**src/rtl/tick_sched_pkg.sv**
```systemverilog
`default_nettype none
// ============================================================================
//  Module      : tick_pkg
//  Description : Shared definitions for the tick-enable scheduler: FSM state
//                encoding, minimum divisor and channel select codes.
//  Revision    : 1.0 - initial release
// ============================================================================
package tick_pkg;

    // Scheduler run state: STOP holds both channels, RUN lets them count.
    typedef enum logic [0:0] {
        STOP = 1'b0,
        RUN  = 1'b1
    } state_t;

    // Smallest divisor a channel will accept; smaller requests are raised.
    localparam int DIV_MIN = 2;

    // Values of cfg_sel.
    localparam logic CH_SEC  = 1'b0;
    localparam logic CH_SCAN = 1'b1;

endpackage : tick_pkg
`default_nettype wire

```
**src/rtl/tick_sched_if.sv**
```systemverilog
`default_nettype none
// ============================================================================
//  Module      : tick_sched_if
//  Description : Divisor configuration handshake for tick_sched.
//                master drives cfg_valid/cfg_sel/cfg_div, slave drives
//                cfg_ready. A transfer happens on a rising clk edge with
//                cfg_valid && cfg_ready.
//  Ports       : cfg_valid - request valid
//                cfg_ready - single config slot is free
//                cfg_sel   - 0 = seconds channel, 1 = scan channel
//                cfg_div   - requested divisor (DIV_W bits)
//  Revision    : 1.0 - initial release
// ============================================================================
interface tick_sched_if #(
    parameter int DIV_W = 26
);
    logic             cfg_valid;
    logic             cfg_ready;
    logic             cfg_sel;
    logic [DIV_W-1:0] cfg_div;

    modport master (
        output cfg_valid,
        output cfg_sel,
        output cfg_div,
        input  cfg_ready
    );

    modport slave (
        input  cfg_valid,
        input  cfg_sel,
        input  cfg_div,
        output cfg_ready
    );
endinterface : tick_sched_if
`default_nettype wire

```
**src/rtl/tick_sched_chan.sv**
```systemverilog
`default_nettype none
// ============================================================================
//  Module      : tick_chan
//  Description : One down-counting tick channel. While enabled the counter
//                decrements every cycle; at zero it reloads div-1 and raises
//                a registered one-cycle tick. A pending divisor aimed at this
//                channel is adopted at the next reload (RUN), immediately
//                (STOP) or on a sync.
//  Ports       : clk, RESET    - clock / async active-high reset
//                i_en          - count enable (scheduler in RUN)
//                i_sync        - phase restart, suppresses this cycle's tick
//                i_pend_hit    - pending config targets this channel
//                i_pend_div    - pending (already clamped) divisor
//                o_tick        - registered one-cycle tick
//                o_fire        - tick will be raised at the next edge
//                o_take        - pending divisor consumed at the next edge
//  Revision    : 1.0 - initial release
// ============================================================================
module tick_chan #(
    parameter int DIV_W       = 26,
    parameter int DIV_DEFAULT = 50_000_000
) (
    input  wire logic             clk,
    input  wire logic             RESET,
    input  wire logic             i_en,
    input  wire logic             i_sync,
    input  wire logic             i_pend_hit,
    input  wire logic [DIV_W-1:0] i_pend_div,
    output logic                  o_tick,
    output logic                  o_fire,
    output logic                  o_take
);

    localparam logic [DIV_W-1:0] c_div_rst = DIV_W'(DIV_DEFAULT);
    localparam logic [DIV_W-1:0] c_one     = DIV_W'(1);

    logic [DIV_W-1:0] r_div;
    logic [DIV_W-1:0] r_cnt;
    logic             r_tick;

    logic [DIV_W-1:0] w_load_div;
    logic [DIV_W-1:0] w_cnt_nxt;
    logic             w_zero;
    logic             w_fire;
    logic             w_take;
    logic             w_reload;

    always_comb begin
        w_zero = (r_cnt == '0);
        // sync wins over a terminal count: reload but no tick
        w_fire = i_en && w_zero && !i_sync;
        // pending divisor lands at the terminal count in RUN, at once in STOP,
        // or on any sync
        w_take = i_pend_hit && (i_sync || !i_en || w_zero);
        w_reload   = i_sync || w_fire || w_take;
        w_load_div = w_take ? i_pend_div : r_div;
        w_cnt_nxt  = r_cnt;
        if (w_reload) begin
            w_cnt_nxt = w_load_div - c_one;
        end else if (i_en) begin
            w_cnt_nxt = r_cnt - c_one;
        end
    end

    always_ff @(posedge clk or posedge RESET) begin
        if (RESET) begin
            r_div  <= c_div_rst;
            r_cnt  <= c_div_rst - c_one;
            r_tick <= 1'b0;
        end else begin
            r_div  <= w_load_div;
            r_cnt  <= w_cnt_nxt;
            r_tick <= w_fire;
        end
    end

    assign o_tick = r_tick;
    assign o_fire = w_fire;
    assign o_take = w_take;

endmodule : tick_chan
`default_nettype wire

```
**src/rtl/tick_sched.sv**
```systemverilog
`default_nettype none
// ============================================================================
//  Module      : tick_sched
//  Description : Programmable tick-enable scheduler. Produces a seconds tick
//                (plus a square-wave blink level) and a display scan tick
//                with digit index, all as single-cycle enables on clk.
//                Divisors are reprogrammed through a one-entry config slot.
//  Ports       : clk        - system clock
//                RESET      - asynchronous active-high reset
//                run        - 1 = channels count, 0 = hold
//                sync_req   - restart both channel phases
//                cfg        - divisor config handshake (slave side)
//                sec_tick   - one-cycle pulse every seconds divisor cycles
//                sec_sq     - toggles with each sec_tick
//                scan_tick  - one-cycle pulse every scan divisor cycles
//                scan_idx   - current digit, advances with scan_tick
//  Revision    : 1.0 - initial release
// ============================================================================
module tick_sched
    import tick_pkg::*;
#(
    parameter int DIV_W            = 26,
    parameter int SEC_DIV_DEFAULT  = 50_000_000,
    parameter int SCAN_DIV_DEFAULT = 250_000,
    parameter int NSCAN            = 8,
    localparam int IDX_W           = (NSCAN > 1) ? $clog2(NSCAN) : 1
) (
    input  wire logic       clk,
    input  wire logic       RESET,
    input  wire logic       run,
    input  wire logic       sync_req,
    tick_sched_if.slave     cfg,
    output logic            sec_tick,
    output logic            sec_sq,
    output logic            scan_tick,
    output logic [IDX_W-1:0] scan_idx
);

    localparam logic [DIV_W-1:0] c_div_min  = DIV_W'(DIV_MIN);
    localparam logic [IDX_W-1:0] c_idx_last = IDX_W'(NSCAN - 1);

    // ---------------------------------------------------------------- FSM
    state_t r_state;
    state_t w_state_nxt;
    logic   w_en;

    always_ff @(posedge clk or posedge RESET) begin
        if (RESET) begin
            r_state <= STOP;
        end else begin
            r_state <= w_state_nxt;
        end
    end

    always_comb begin
        w_state_nxt = r_state;
        w_en        = 1'b0;
        case (r_state)
            STOP: begin
                if (run) w_state_nxt = RUN;
            end
            RUN: begin
                w_en = 1'b1;
                if (!run) w_state_nxt = STOP;
            end
            default: w_state_nxt = STOP;
        endcase
    end

    // ------------------------------------------------------- config slot
    logic             r_pend_v;
    logic             r_pend_sel;
    logic [DIV_W-1:0] r_pend_div;
    logic [DIV_W-1:0] w_div_clamp;
    logic             w_accept;
    logic             w_hit_sec;
    logic             w_hit_scan;
    logic             w_take_sec;
    logic             w_take_scan;

    always_comb begin
        w_div_clamp = (cfg.cfg_div < c_div_min) ? c_div_min : cfg.cfg_div;
        w_accept    = cfg.cfg_valid && !r_pend_v;
        w_hit_sec   = r_pend_v && (r_pend_sel == CH_SEC);
        w_hit_scan  = r_pend_v && (r_pend_sel == CH_SCAN);
    end

    assign cfg.cfg_ready = !r_pend_v;

    // A transfer needs an empty slot and an apply needs a full one, so the
    // two branches below can never both be wanted in the same cycle.
    always_ff @(posedge clk or posedge RESET) begin
        if (RESET) begin
            r_pend_v   <= 1'b0;
            r_pend_sel <= CH_SEC;
            r_pend_div <= c_div_min;
        end else if (w_take_sec || w_take_scan) begin
            r_pend_v   <= 1'b0;
        end else if (w_accept) begin
            r_pend_v   <= 1'b1;
            r_pend_sel <= cfg.cfg_sel;
            r_pend_div <= w_div_clamp;
        end
    end

    // ----------------------------------------------------------- channels
    logic w_sec_fire;
    logic w_scan_fire;

    tick_chan #(
        .DIV_W       (DIV_W),
        .DIV_DEFAULT (SEC_DIV_DEFAULT)
    ) u_sec (
        .clk        (clk),
        .RESET      (RESET),
        .i_en       (w_en),
        .i_sync     (sync_req),
        .i_pend_hit (w_hit_sec),
        .i_pend_div (r_pend_div),
        .o_tick     (sec_tick),
        .o_fire     (w_sec_fire),
        .o_take     (w_take_sec)
    );

    tick_chan #(
        .DIV_W       (DIV_W),
        .DIV_DEFAULT (SCAN_DIV_DEFAULT)
    ) u_scan (
        .clk        (clk),
        .RESET      (RESET),
        .i_en       (w_en),
        .i_sync     (sync_req),
        .i_pend_hit (w_hit_scan),
        .i_pend_div (r_pend_div),
        .o_tick     (scan_tick),
        .o_fire     (w_scan_fire),
        .o_take     (w_take_scan)
    );

    // ------------------------------------------- blink level / digit index
    // Both update on the same edge that raises the matching tick, so the
    // new value is visible while the tick is high.
    logic             r_sq;
    logic [IDX_W-1:0] r_idx;

    always_ff @(posedge clk or posedge RESET) begin
        if (RESET) begin
            r_sq  <= 1'b0;
            r_idx <= '0;
        end else if (sync_req) begin
            r_sq  <= 1'b0;
            r_idx <= '0;
        end else begin
            if (w_sec_fire) begin
                r_sq <= !r_sq;
            end
            if (w_scan_fire) begin
                r_idx <= (r_idx == c_idx_last) ? '0 : r_idx + IDX_W'(1);
            end
        end
    end

    assign sec_sq   = r_sq;
    assign scan_idx = r_idx;

endmodule : tick_sched
`default_nettype wire

```
**src/flat_wrapper.sv**
```systemverilog
// flat-port wrapper written by rule: the top's interface ports become plain ports
module tick_sched_flat import tick_pkg::*;
#(
    parameter int DIV_W            = 26,
    parameter int SEC_DIV_DEFAULT  = 50_000_000,
    parameter int SCAN_DIV_DEFAULT = 250_000,
    parameter int NSCAN            = 8,
    localparam int IDX_W           = (NSCAN > 1) ? $clog2(NSCAN) : 1
)
  (clk, RESET, run, sync_req, sec_tick, sec_sq, scan_tick, scan_idx, cfg_cfg_valid, cfg_cfg_sel, cfg_cfg_div, cfg_cfg_ready);
  tick_sched_if #(.DIV_W(DIV_W)) cfg_i ();
  input  wire logic clk;
  input  wire logic RESET;
  input  wire logic run;
  input  wire logic sync_req;
  output logic sec_tick;
  output logic sec_sq;
  output logic scan_tick;
  output logic [IDX_W-1:0] scan_idx;
  input wire logic [$bits(cfg_i.cfg_valid)-1:0] cfg_cfg_valid;
  input wire logic [$bits(cfg_i.cfg_sel)-1:0] cfg_cfg_sel;
  input wire logic [$bits(cfg_i.cfg_div)-1:0] cfg_cfg_div;
  output wire logic [$bits(cfg_i.cfg_ready)-1:0] cfg_cfg_ready;
  assign cfg_i.cfg_valid = cfg_cfg_valid;
  assign cfg_i.cfg_sel = cfg_cfg_sel;
  assign cfg_i.cfg_div = cfg_cfg_div;
  assign cfg_cfg_ready = cfg_i.cfg_ready;
  tick_sched #(.DIV_W(DIV_W), .SEC_DIV_DEFAULT(SEC_DIV_DEFAULT), .SCAN_DIV_DEFAULT(SCAN_DIV_DEFAULT), .NSCAN(NSCAN)) u_core (.clk(clk), .RESET(RESET), .run(run), .sync_req(sync_req), .cfg(cfg_i), .sec_tick(sec_tick), .sec_sq(sec_sq), .scan_tick(scan_tick), .scan_idx(scan_idx));
endmodule
```
**config.mk**
```make
export PLATFORM = ihp-sg13g2
export DESIGN_NAME = tick_sched_flat
export DESIGN_NICKNAME = d
export VERILOG_FILES = /design/src/rtl/tick_sched_pkg.sv /design/src/rtl/tick_sched_if.sv /design/src/rtl/tick_sched_chan.sv /design/src/rtl/tick_sched.sv /design/src/flat_wrapper.sv
export SDC_FILE = /design/constraint.sdc
export NUM_CORES = 1
export LEC_CHECK = 0
export BUFFER_PORTS_ARGS = -buffer_cell sg13g2_buf_2
export CORE_ASPECT_RATIO = 1.25
export CORE_MARGIN = 20
export CORE_UTILIZATION = 46
export DETAILED_ROUTE_END_ITERATION = 8
export HOLD_SLACK_MARGIN = 0.05
export SLEW_MARGIN = 20
export SYNTH_ARGS = -nofsm -noshare
export SYNTH_HDL_FRONTEND = slang
export SYNTH_SLANG_ARGS = --single-unit
```
**constraint.sdc**
```tcl
create_clock -name clk -period 7.2 [get_ports clk]
set_clock_uncertainty 0.2 [all_clocks]
set_input_delay 1.44 -clock clk [delete_from_list [all_inputs] [get_ports clk]]
set_output_delay 1.44 -clock clk [all_outputs]
set_load 0.01 [all_outputs]
```
==> results.json <==
{
  "hold_path_end": "u_core.u_scan.r_div[21]$_DFF_PP0_",
  "antenna_cells": 0,
  "slowest_delay_ns": 0.41,
  "drtPass1Iterations": 5,
  "num_rows": 53,
  "synth-seq-area-share_pct": 43.8,
  "critPathKind": "input pin to flip-flop",
  "io_pins": 39,
  "r2r_end": "u_core.u_scan.r_cnt[11]$_DFFE_PP0P_",
  "final_max_slew_viol_count": 0,
  "cp_data_arrival_time_ns": 3.52,
  "cts_inserted_buffers": 49,
  "r2r_slack_ns": 4.04,
  "viasPerCell": 6.89,
  "clkSlewWorstSetupHoldPaths_ns": 0.03,
  "synth_commonest_cells": "139 x dfrbpq_1, 100 x o21ai_1, 89 x nand2_1, 82 x nor2_1, 75 x mux2_1",
  "hold_viol_final": 0,
  "start_util_pct": 47.3,
  "dr_total_vias": 7560,
  "place.gp.congestion": 0.455,
  "first_iter_violations": 459,
  "synth_area_leaders": "dfrbpq_1 44%, mux2_1 8.8%, o21ai_1 5.8%",
  "grt_pass1_vias": 7475,
  "grt_pass1_wl_um": 49800,
  "ir_drop_mv": 5.17,
  "die_h_um": 246,
  "worstHoldPathCells": 2,
  "cellLeakagePower_uw": 1.08,
  "cpMaxStageDelayCell": "o21ai_1",
  "post-cts-setup-buffers": 0,
  "fmax_ghz": 0.289,
  "synth_ff_type": "dfrbpq_1",
  "grt_antenna_before_repair": 0,
  "synth_area_um2": 15500,
  "cp_max_fo": 8,
  "cts_tree": "built",
  "yosysTopAreaCell": "dfrbpq_1",
  "path_cells": "buf_2 > buf_1 > inv_1 > nand2_1 > o21ai_1 > nand3_1 > a22oi_1 > nand4_1 > buf_1 > buf_1 > o21ai_1 > and4_1",
  "violations": "fanout limit",
  "crit_top_cell": "buf_1",
  "cts_root_buffer": "buf_8",
  "grt_overflow": 0,
  "drtAntennaViolNets": 0,
  "required_ns": 7.25,
  "nNetsFinal": 1120,
  "worst-slew-pin-transition_ns": 0.404,
  "clock-sinks": 139,
  "slew-limit-headroom_pct": 83.9,
  "tap_cells": 0,
  "period_minus_slack_ns": 3.46,
  "synthDistinctLibCells": 34,
  "startpoint": "sync_req",
  "period_share_pct": 48.1,
  "rr_startpoint": "u_core.u_scan.r_cnt[12]$_DFFE_PP1P_",
  "power.total_uw": 3750,
  "dp.final_hpwl_um": 24400,
  "fp.dieArea_um2": 50200,
  "grtUsageTotal_pct": 8.41,
  "fillCellCount": 1836,
  "cts_buffer_depth": 3,
  "critPathLaunchType": "input pin",
  "hp-class": "flip-flop to flip-flop",
  "cts_max_level": 5,
  "io_buffer_count": 38,
  "rsz0062_at_grt": "false",
  "drt_wl_total_um": 31600,
  "cp-end-kind": "flip-flop",
  "drc": 0,
  "syn_to_final_growth_pct": 11.8,
  "synth_cells": 988,
  "avgSynthCellArea_um2": 15.7,
  "drv_fanout": 1,
  "yosysMostFrequentCell": "dfrbpq_1",
  "syn_nets": 1020,
  "tns_ns": 0,
  "r2r_cells": 12,
  "status": "finished, violations left",
  "coreArea_um2": 32900,
  "synth_top_area_share_pct": 43.8,
  "ctsResizeCount": 0,
  "cap_violations": 0,
  "clk_latency_ns": 0.37,
  "wire_per_inst_um": 28.8,
  "setup_viol": 0,
  "grt_max_degree": 17,
  "ys_ff_latch": 139,
  "power.density_nw_per_um2": 216,
  "hold_buffers": 0,
  "layout-drive-gt1-share_pct": 10.0,
  "die_x_um": 204,
  "yosys_warnings": 1,
  "hp-start": "u_core.u_scan.r_div[21]$_DFF_PP0_"
}
-- stage by stage --
step | std cells | cell area (µm²) | setup slack (ns) | hold slack (ns) | util, %
6_report | 1097 | 17400 | 3.74 | 0.0930 | 52.9
5_1_grt | 1097 | 17400 | 3.54 | 0.110 | 52.9
4_1_cts | 1097 | 17400 | 3.77 | 0.0932 | 52.9
3_5_place_dp | 1037 | 15800 | 3.39 | 0.0812 | 48.1
3_3_place_gp | 1037 | 15800 | 3.49 | 0.0713 | 48.1
2_1_floorplan | 988 | 15500 | 2.98 | 0.0626 | -
-- report_power, final --
group          total, µW  switching, µW  internal, µW
clock network        946            283           662
logic               1050            586           463
registers           1750            202          1550
-- registers in the layout, indices dropped and copies added (netlist names) --
| register | flops |
|---|---|
| u_core.u_scan.r_cnt | 26 |
| u_core.r_state | 1 |
| u_core.u_sec.o_tick | 1 |
| u_core.r_pend_div | 26 |
| u_core.r_pend_v | 1 |
| u_core.u_scan.r_div | 26 |
| u_core.u_scan.o_tick | 1 |
| u_core.r_pend_sel | 1 |
| u_core.sec_sq | 1 |
| u_core.scan_idx | 3 |
| u_core.u_sec.r_div | 26 |
| u_core.u_sec.r_cnt | 26 |
-- placed cells by master (no fill, tap or decap), types with 13 or more instances in the layout --
cell type  netlist  routed
buf_8            4      33
a21o_1          22      22
nand2b_1        28      28
buf_2           16      38
o21ai_1        100     100
dfrbpq_1       139     139
xnor2_1         16      16
buf_16           0      16
nand3_1         53      53
nand4_1         30      30
nor4_1          13      13
a21oi_1         47      47
nand3b_1        13      13
nor2_1          82      82
nor3_1          23      23
xor2_1          13      13
a221oi_1        15      15
nand2_1         89      89
buf_1           43      82
inv_1           40      51
a22oi_1         17      17
mux2_1          75      75
and2_1          30      30
-- worst max path at each step --
stage                                                      to  slack [ns]  depth (start not counted)
after floorplan              u_core.r_pend_div[0]$_DFFE_PP0P_        2.98                          1
after global placement     u_core.u_scan.r_cnt[9]$_DFFE_PP0P_        3.49                         12
after detailed placement   u_core.u_sec.r_cnt[24]$_DFFE_PP0P_        3.39                         12
after CTS                  u_core.u_scan.r_cnt[9]$_DFFE_PP0P_        3.77                         12
after global routing      u_core.u_scan.r_cnt[12]$_DFFE_PP1P_        3.54                         13
final                      u_core.u_sec.r_cnt[24]$_DFFE_PP0P_        3.74                         12
-- layer usage --
metal | global-route usage [%] | vias to the layer above | routed length, µm
Metal5 | 0 | - | 26
Metal3 | 11.7 | 248 | 12200
Metal2 | 22.7 | 3499 | 17700
Metal4 | 0.451 | 10 | 1600
Metal1 | - | 3803 | -
-- cell families after synthesis --
kind of cell | count (synthesis) | synth area share, %
muxes | 75 | 8.75
and+or+nand+nor | 431 | 25.9
xor gates and xnor gates | 29 | 2.71
buffers and inverters | 112 | 5.74
DFF | 139 | 43.8
AOI/OAI and AO/OA | 202 | 13.1
-- layout make-up --
type | count | area [µm²] | area share [%]
Clock inverter | 11 | 59.9 | 0.344
Clock buffer | 49 | 1500 | 8.65
Sequential cell | 139 | 6810 | 39.2
Timing Repair Buffer | 120 | 940 | 5.41
Multi-Input combinational cell | 737 | 7850 | 45.1
Inverter | 41 | 225 | 1.29
-- critical path, delay by kind of cell --
kind	cells	cell delay, ns
AO/OA/AOI/OAI	3	0.71
buffers and inverters	5	0.66
AND/OR/NAND/NOR	4	0.70
(Power assumes the default switching activity.)
